===== src/rtl/aes_pkg.sv =====
// Shared AES-128 types, round constants and the forward S-box used by the
// key schedule and by any SubBytes implementation.
package aes_pkg;

  typedef logic [127:0] block_t;

  typedef enum logic [1:0] {
    IDLE  = 2'd0,
    ISSUE = 2'd1,
    WAIT  = 2'd2,
    DONE  = 2'd3
  } seq_state_t;

  localparam int NR = 10;

  // Byte x of the table sits at bits [8*(255-x) +: 8], i.e. row 0 is the top word.
  localparam logic [2047:0] SBOX_TBL = {
    128'h637c777bf26b6fc53001672bfed7ab76,
    128'hca82c97dfa5947f0add4a2af9ca472c0,
    128'hb7fd9326363ff7cc34a5e5f171d83115,
    128'h04c723c31896059a071280e2eb27b275,
    128'h09832c1a1b6e5aa0523bd6b329e32f84,
    128'h53d100ed20fcb15b6acbbe394a4c58cf,
    128'hd0efaafb434d338545f9027f503c9fa8,
    128'h51a3408f929d38f5bcb6da2110fff3d2,
    128'hcd0c13ec5f974417c4a77e3d645d1973,
    128'h60814fdc222a908846eeb814de5e0bdb,
    128'he0323a0a4906245cc2d3ac629195e479,
    128'he7c8376d8dd54ea96c56f4ea657aae08,
    128'hba78252e1ca6b4c6e8dd741f4bbd8b8a,
    128'h703eb5664803f60e613557b986c11d9e,
    128'he1f8981169d98e949b1e87e9ce5528df,
    128'h8ca1890dbfe6426841992d0fb054bb16
  };

  function automatic logic [7:0] sbox(input logic [7:0] b);
    return SBOX_TBL[{~b, 3'b000} +: 8];
  endfunction

  function automatic logic [7:0] rcon(input logic [3:0] rnd);
    logic [7:0] r;
    case (rnd)
      4'd1:    r = 8'h01;
      4'd2:    r = 8'h02;
      4'd3:    r = 8'h04;
      4'd4:    r = 8'h08;
      4'd5:    r = 8'h10;
      4'd6:    r = 8'h20;
      4'd7:    r = 8'h40;
      4'd8:    r = 8'h80;
      4'd9:    r = 8'h1b;
      4'd10:   r = 8'h36;
      default: r = 8'h00;
    endcase
    return r;
  endfunction

endpackage


===== src/rtl/aes_key_step.sv =====
// Combinational AES-128 key expansion step: one round key to the next
// (RotWord, SubWord, rcon, then the word XOR chain).
module aes_key_step (
  input  logic [127:0] key,
  input  logic [7:0]   rcon_byte,
  output logic [127:0] next_key
);
  import aes_pkg::*;

  logic [31:0] w0_s, w1_s, w2_s, w3_s;
  logic [31:0] t_s;
  logic [31:0] n0_s, n1_s, n2_s, n3_s;

  assign {w0_s, w1_s, w2_s, w3_s} = key;

  // RotWord moves the leading byte of w3 to the end before substitution.
  assign t_s = {sbox(w3_s[23:16]), sbox(w3_s[15:8]), sbox(w3_s[7:0]), sbox(w3_s[31:24])}
             ^ {rcon_byte, 24'h000000};

  assign n0_s = w0_s ^ t_s;
  assign n1_s = w1_s ^ n0_s;
  assign n2_s = w2_s ^ n1_s;
  assign n3_s = w3_s ^ n2_s;

  assign next_key = {n0_s, n1_s, n2_s, n3_s};
endmodule


===== src/rtl/aes_round_sequencer.sv =====
// Iterative AES-128 controller sequencing an external round datapath through NR rounds.
// Optional build macro AES_SEQ_ABORT_EN adds an abort input.
module aes_round_sequencer #(
  parameter int ROUND_LAT = 3,
  parameter int NR        = aes_pkg::NR
) (
  input  logic         clk,
  input  logic         reset,
  input  logic         in_valid,
  output logic         in_ready,
  input  logic [127:0] in_pt,
  input  logic [127:0] in_key,
  output logic         out_valid,
  input  logic         out_ready,
  output logic [127:0] out_ct,
  output logic         rnd_start,
  output logic         rnd_final,
  output logic [127:0] rnd_din,
  output logic [127:0] rnd_key,
  input  logic [127:0] rnd_dout,
  output logic         busy
`ifdef AES_SEQ_ABORT_EN
  ,
  input  logic         abort
`endif
);
  import aes_pkg::*;

  localparam logic [3:0] LAST_RND = 4'(NR);
  localparam logic [3:0] LAT_INIT = 4'(ROUND_LAT);

  seq_state_t state_r;
  block_t     state_blk_r;
  block_t     rk_r;
  block_t     nk_s;
  logic [3:0] rnd_r;
  logic [3:0] lat_cnt_r;
  logic [7:0] rcon_s;
  logic       abort_s;

`ifdef AES_SEQ_ABORT_EN
  assign abort_s = abort;
`else
  assign abort_s = 1'b0;
`endif

  assign rcon_s = rcon(rnd_r);

  aes_key_step u_key_step (
    .key       (rk_r),
    .rcon_byte (rcon_s),
    .next_key  (nk_s)
  );

  // Sequencer FSM with all handshake and datapath-facing outputs registered.
  always_ff @(posedge clk) begin
    if (!reset) begin
      state_r     <= IDLE;
      in_ready    <= 1'b1;
      out_valid   <= 1'b0;
      out_ct      <= 128'h0;
      rnd_start   <= 1'b0;
      rnd_final   <= 1'b0;
      rnd_din     <= 128'h0;
      rnd_key     <= 128'h0;
      busy        <= 1'b0;
      rnd_r       <= 4'd0;
      lat_cnt_r   <= 4'd0;
      rk_r        <= 128'h0;
      state_blk_r <= 128'h0;
    end else begin
      rnd_start <= 1'b0;
      if (abort_s && (state_r != IDLE)) begin
        state_r   <= IDLE;
        in_ready  <= 1'b1;
        out_valid <= 1'b0;
        busy      <= 1'b0;
      end else begin
        case (state_r)
          IDLE: begin
            if (in_valid) begin
              state_blk_r <= in_pt ^ in_key;
              rk_r        <= in_key;
              rnd_r       <= 4'd1;
              in_ready    <= 1'b0;
              busy        <= 1'b1;
              state_r     <= ISSUE;
            end
          end
          ISSUE: begin
            rnd_din   <= state_blk_r;
            rnd_key   <= nk_s;
            rnd_final <= (rnd_r == LAST_RND);
            rnd_start <= 1'b1;
            rk_r      <= nk_s;
            lat_cnt_r <= LAT_INIT;
            state_r   <= WAIT;
          end
          WAIT: begin
            lat_cnt_r <= lat_cnt_r - 4'd1;
            // The datapath result is only guaranteed in the last latency cycle.
            if (lat_cnt_r == 4'd1) begin
              state_blk_r <= rnd_dout;
              if (rnd_r == LAST_RND) begin
                out_ct    <= rnd_dout;
                out_valid <= 1'b1;
                state_r   <= DONE;
              end else begin
                rnd_r   <= rnd_r + 4'd1;
                state_r <= ISSUE;
              end
            end
          end
          DONE: begin
            if (out_ready) begin
              out_valid <= 1'b0;
              in_ready  <= 1'b1;
              busy      <= 1'b0;
              state_r   <= IDLE;
            end
          end
          default: begin
            state_r   <= IDLE;
            in_ready  <= 1'b1;
            out_valid <= 1'b0;
            busy      <= 1'b0;
          end
        endcase
      end
    end
  end

endmodule


===== config.mk =====
export PLATFORM = asap7
export DESIGN_NAME = aes_round_sequencer
export DESIGN_NICKNAME = d
export VERILOG_FILES = /design/src/rtl/aes_pkg.sv /design/src/rtl/aes_key_step.sv /design/src/rtl/aes_round_sequencer.sv
export SDC_FILE = /design/constraint.sdc
export NUM_CORES = 2
export LEC_CHECK = 0
export ABC_AREA = 1
export BUFFER_PORTS_ARGS = -buffer_cell BUFx3_ASAP7_75t_R
export CORE_MARGIN = 1
export CORE_UTILIZATION = 50
export CORNER = TC
export DETAILED_ROUTE_END_ITERATION = 6
export PLACE_DENSITY = 0.76
export REMOVE_ABC_BUFFERS = 1
export SYNTH_ARGS = -nofsm -noshare
export SYNTH_HDL_FRONTEND = slang
export SYNTH_HIERARCHICAL = 1
export SYNTH_MINIMUM_KEEP_SIZE = 0
export SYNTH_SLANG_ARGS = --single-unit

===== constraint.sdc =====
# times in ps, capacitances in fF
create_clock -name clk -period 680 [get_ports clk]
set_clock_uncertainty 15 [all_clocks]
set_input_delay 136 -clock clk [delete_from_list [all_inputs] [get_ports clk]]
set_output_delay 136 -clock clk [all_outputs]
set_load 3 [all_outputs]

# Word level (Yosys, flattened, before mapping)
# Memories as Yosys holds them, arrays and structs flattened. A register that Yosys moved wholly into a read port is not among the register bits.
# Cells that the tools add are included.
# Widths: inputs -> output; s select.
[totals] input_bits=388 ff_bits=655 n_memories=1 romBits=128 out_inout_bits=389
[memory_table] memory="(no name shown)" depth=16 word_bits=8 rd=1 rd_ports_with_merged_regs=1 write_ports=0 line="aes_pkg.sv:42" source="case (rnd)"
[classes] eq_ne=10 n_reduce_logical=13 shifts=4 muxes=27 n_bitwise=10 add_sub_neg=2
[op_table] cell="$shiftx 2048x12->8 const A" count=4
[op_table] cell="$pmux 128 s2" count=2
[op_table] cell="$mux 128" count=3
[op_table] cell="$xor 32x32->32" count=5
[op_table] cell="$xor 128x128->128" count=1
[op_table] cell="$not 8->8" count=4
[op_table] cell="$mux 4" count=5
[op_table] cell="$pmux 4 s2" count=2
[op_table] cell="$reduce_and 3->1" count=4
[op_table] cell="$ne 2x2->1 const B" count=5
[op_table] cell="$reduce_bool 2->1" count=5
[op_table] cell="$mux 2" count=4
[op_table] cell="$pmux 2 s4" count=1
[op_table] cell="$reduce_and 4->1" count=2
[op_table] cell="$mux 1" count=7
[op_table] cell="$pmux 1 s2" count=3
[op_table] cell="$add 4x1->4 const B" count=1
[op_table] cell="$eq 2x2->1 const B" count=2
[op_table] cell="$eq 4x1->1 const B" count=1
[op_table] cell="$eq 4x4->1 const B" count=1
[op_table] cell="$sub 4x1->4 const B" count=1
[op_table] cell="$eq 2x1->1 const B" count=1
[op_table] cell="$logic_not 2->1" count=1
[op_table] cell="$reduce_and 2->1" count=1

# Logic depth before layout (Yosys ltp)
[logic_depth] word_depth=8 mapped_depth=23

# Cells and area by module
# The synthesis kept the hierarchy.
[by_module_without_submodules] module="aes_round_sequencer" instances=1 cells_each=3618 area_each_um2=453.117 seq_area_each_um2=193.331
[by_module_without_submodules] module="aes_key_step" instances=1 cells_each=3537 area_each_um2=345.094 seq_area_each_um2=0.000

# Worst setup path before layout
# OpenSTA, ideal clock, no wires.
[synth_timing] kind="reg2reg" startpoint="register rk_r[1]" endpoint="register rk_r[8]" setup_slack_ps=179.3 arrival_time_ps=479.0 setup_time_ps=6.8 t_required_ps=658.2 path_stages_with_launch=21 path_buffers=1 cell_sequence="DFFHQNx1 INVx1 BUFx6f NAND2x1 NOR2x1 OAI21x1 NAND2x1 OAI21x1 INVx1 OAI21x1 NOR2x2 OAI21x1 AOI21x1 OAI21x1 INVx2 OAI21x1 NAND2x2 NAND2x1 OA21x2 NAND2x1 OA211x2"
[synth_between] elab_chain_cells=8
[synth_lines] element="from (decl)" line="aes_round_sequencer.sv:34" source="block_t rk_r;"
[synth_lines] element="from (signal assigned)" line="aes_round_sequencer.sv:83" source="rk_r <= in_key;"
[synth_lines] element="from (signal assigned)" line="aes_round_sequencer.sv:95" source="rk_r <= nk_s;"
[synth_lines] element="$not 8->8" line="aes_pkg.sv:37" source="return SBOX_TBL[{~b, 3'b000} +: 8];"
[synth_lines] element="$shiftx 2048x12->8" line="aes_pkg.sv:37"
[synth_lines] element="$xor 32x32->32" line="aes_key_step.sv:18" source="^ {rcon_byte, 24'h000000};"
[synth_lines] element="$xor 32x32->32" line="aes_key_step.sv:20" source="assign n0_s = w0_s ^ t_s;"
[synth_lines] element="$xor 32x32->32" line="aes_key_step.sv:21" source="assign n1_s = w1_s ^ n0_s;"
[synth_lines] element="$xor 32x32->32" line="aes_key_step.sv:22" source="assign n2_s = w2_s ^ n1_s;"
[synth_lines] element="$xor 32x32->32" line="aes_key_step.sv:23" source="assign n3_s = w3_s ^ n2_s;"
[synth_lines] element="named net nk_s[8]" line="aes_round_sequencer.sv:35" source="block_t nk_s;"
[synth_lines] element="$pmux 128 s2" line="aes_round_sequencer.sv:79" source="case (state_r)"
# The timed path passes the listed nets, and every way through them passes these cells.
# A chain may end at the register's enable or synchronous reset.

# Worst setup path in the final report
[layout_timing] startpoint="register rk_r[3]" endpoint="register rk_r[14]"
# Same word-level chain as after synthesis.

==> flow_metrics.py <==
metrics = {
    "global_route": {
        "first_global_vias": 58500,
        "grt_pass1_wl_mm": 33.0,
        "track_usage": 0.147,
        "grt_overflow_total": 0,
        "grt_max_degree": 113,
    },
    "cells_and_area": {
        "layout_common_cells": "INVx1 (1072), NAND2x1 (964), BUFx3 (874), AOI21x1 (838), DFFHQNx1 (662)",
        "antenna_cells": 0,
        "ff_latch_area_um2": 193,
        "drive_gt1_frac": 0.285,
        "fill_cells": 8195,
        "stdcell_area_um2": 873,
        "syn2layout_area_growth_pct": 9.37,
        "layout.nets": 8026,
        "final_common_cell": "INVx1",
        "multiInputGateArea_um2": 514,
    },
    "logic_synthesis": {
        "syn_area_per_cell_um2": 0.112,
        "postSynthCellCount": 7155,
        "ys_seq_area_frac": 0.242,
        "yosys-top-cells-area": "DFFHQNx1 (24%), AOI21x1 (12%), NAND2x1 (11%)",
        "syn-cell-area_um2": 798,
        "synth-seq-cells": 663,
        "synth_cell_type_count": 38,
        "yosys.area.top_type": "DFFHQNx1",
        "yosysWarnings": 33,
        "synth.top_cell.area_share": 0.242,
    },
    "hold_path": {
        "holdCritPathClass": "flip-flop to flip-flop",
        "hold-path-cell-count": 1,
    },
    "die": {
        "fp.coreArea_um2": 1580,
        "initial_utilization": 0.504,
        "die_x_um": 42.0,
        "die_h_um": 42.0,
        "placementRows": 147,
        "dieArea_um2": 1760,
        "ios": 777,
    },
    "run": {
        "cap_violations": 0,
    },
    "drt": {
        "wl_m4_mm": 3.09,
        "wl_m3_mm": 10.5,
        "wl_m2_mm": 7.67,
        "top_layer_used": "M7",
        "drc": 0,
        "num_vias": 65200,
        "wl_per_cell_um": 2.78,
        "dr.pass1.iters": 6,
        "drtIter0Drc": 1136,
        "drt_wl_total_mm": 22.3,
        "via_per_inst": 8.12,
        "antenna_left": 0,
    },
    "pwr": {
        "clkPwrFrac": 0.151,
        "switching_power_w": 0.00299,
        "swShare": 0.475,
        "vdd_ir_drop_max_mv": 2.76,
        "p_seq_frac": 0.242,
        "power.total_w": 0.00628,
        "powerDensity_nw_per_um2": 7200,
        "combPwrFrac": 0.607,
        "p_int_w": 0.00330,
        "p_leak_nw": 763,
    },
    "timing": {
        "worstMarginPinSlew_ps": 269,
        "final_max_slew_viol_count": 0,
        "setup_viol": 0,
        "fmax_ghz": 1.53,
        "worst_slack_ps": 25.8,
        "post-route-period-util": 0.962,
        "hold_viol": 0,
        "period_minus_slack_ps": 654,
        "rsz0062_at_grt": "no",
        "fin_hold_ws_ps": 37.3,
        "maxSlewHeadroom": 0.160,
    },
    "setup_path": {
        "cp_slowest_stage_delay_ps": 83,
        "crit_chain": "INVx2 > BUFx10 > NAND2x1 > INVx1 > OA21x2 > OA21x2 > AOI21x1 > NAND2x1 > NAND2x1 > INVx1 > OAI21x1 > AOI21x1 > INVx3 > AOI21x1 > OAI21x1 > NAND2x1 > NAND2x1 > OA21x2 > NAND2x1 > OA211x2",
        "cp-end-kind": "flip-flop",
        "cp.required_ps": 755,
        "cp-start-kind": "flip-flop",
        "worstPathArrival_ps": 729,
        "cp_slowest_cell": "NAND2x1",
        "crit_type": "flip-flop to flip-flop",
        "ff2ff_path_depth": 20,
        "path_max_fanout": 56,
        "path_common_cell": "NAND2x1",
    },
    "placed_design": {
        "dp_slack_ps": 69.1,
        "hpwlAfterDp_mm": 17.0,
        "placed_area_um2": 854,
        "place.gp.congestion": 0.689,
        "port-buffer-count": 776,
    },
    "clock_network": {
        "clk_pin_slew_ps": 17,
        "ctsResizeCount": 0,
        "hold_buffers": 0,
        "cts.path.max_buffers": 3,
        "cts.sinks": 663,
        "h-tree-depth": 2,
        "cts_buffers": 40,
        "post-cts-setup-buffer-count": 0,
        "clock-root-buffer": "BUFx8",
        "cts_tree": "done",
        "clock_latency_ps": 103,
    },
    "status": {
        "status": "finished, final reports clean",
    },
}
-- critical path: cells and delay by family (launching register included) --
| kind | cells | cell delay, ps |
|---|---|---|
| DFF | 1 | 54 |
| and+or+nand+nor | 6 | 172 |
| AOI/OAI and AO/OA | 9 | 220 |
| buffers and inverters | 5 | 119 |
-- sequential cells by signal, indices dropped and copies added (netlist names) --
signal,flops
out_ct,128
rk_r,128
state_blk_r,128
out_valid,1
rcon_s,8
rnd_key,128
lat_cnt_r,4
in_ready,1
rnd_din,128
rnd_start,1
busy,1
rnd_final,1
rnd_r,4
state_r,2
-- power groups by stage --
| stage | Sequential (W) | Combinational (W) | Clock [W] |
|---|---|---|---|
| 5_1_grt | 0.00153 | 0.00396 | 0.000988 |
| 3_5_place_dp | 0.00156 | 0.00376 | 0 |
| 6_report | 0.00152 | 0.00382 | 0.000948 |
| 3_3_place_gp | 0.00156 | 0.00374 | 0 |
| 4_1_cts | 0.00152 | 0.00377 | 0.000954 |
| 2_1_floorplan | 0.00156 | 0.00340 | 0 |
-- metal layers --
metal  global-route usage  vias to the layer above
M3                  0.293                     5044
M4                 0.0529                      884
M6               0.000596                       10
M2                  0.330                    34900
M7                0.00169                        -
M1                      -                    24300
M5                 0.0392                       33
-- cell usage after synthesis (all sizes together) --
library cell,n
INV,1135
AND3,50
OAI22,2
OR3,11
AOI22,2
AOI221,1
OA21,622
OA22,63
OA211,220
NAND2,991
NAND3,98
AO221,1
OAI21,652
OR2,5
XNOR2,74
NOR3,32
XOR2,5
BUF,488
DFFHQN,663
AOI21,838
AND2,84
AO21,463
AND4,2
NOR2,572
AOI211,79
OR4,2
-- kinds of logic (layout without fill, tap and decap cells) --
group / after synthesis / after routing / synth area share
compound gates: 2943 / 2943 / 0.410
xor+xnor: 79 / 79 / 0.0159
buf+inv: 1623 / 2134 / 0.113
flops: 663 / 663 / 0.242
simple gates: 1847 / 1847 / 0.218
-- through the flow --
step | instances | util | setup TNS [ps]
after CTS | 8031 | 0.550 | 0
after global placement | 7961 | 0.539 | 0
after detailed placement | 7961 | 0.539 | 0
after global routing | 8034 | 0.551 | 0
after floorplan | 6667 | - | -896552
final | 8034 | 0.551 | 0
-- worst paths after layout --
kind	startpoint	end	slack, ps
worst max-delay path	rk_r[3]$_SDFFE_PN0P_	rk_r[14]$_SDFFE_PN0P_	26
worst min-delay path	rnd_din[55]$_SDFFE_PN0P_	rnd_din[55]$_SDFFE_PN0P_	37
worst max register to register	rk_r[3]$_SDFFE_PN0P_	rk_r[14]$_SDFFE_PN0P_	26
worst min register to register	rnd_din[55]$_SDFFE_PN0P_	rnd_din[55]$_SDFFE_PN0P_	37
-- cell type report --
class                           count  share of cell area
Clock buffer                       59              0.0183
Clock inverter                     11             0.00224
Inverter                         1135              0.0584
Multi-Input combinational cell   4869               0.589
Sequential cell                   663               0.221
Tap cell                          368              0.0123
Timing Repair Buffer              929              0.0981
(Power assumes the default switching activity.)
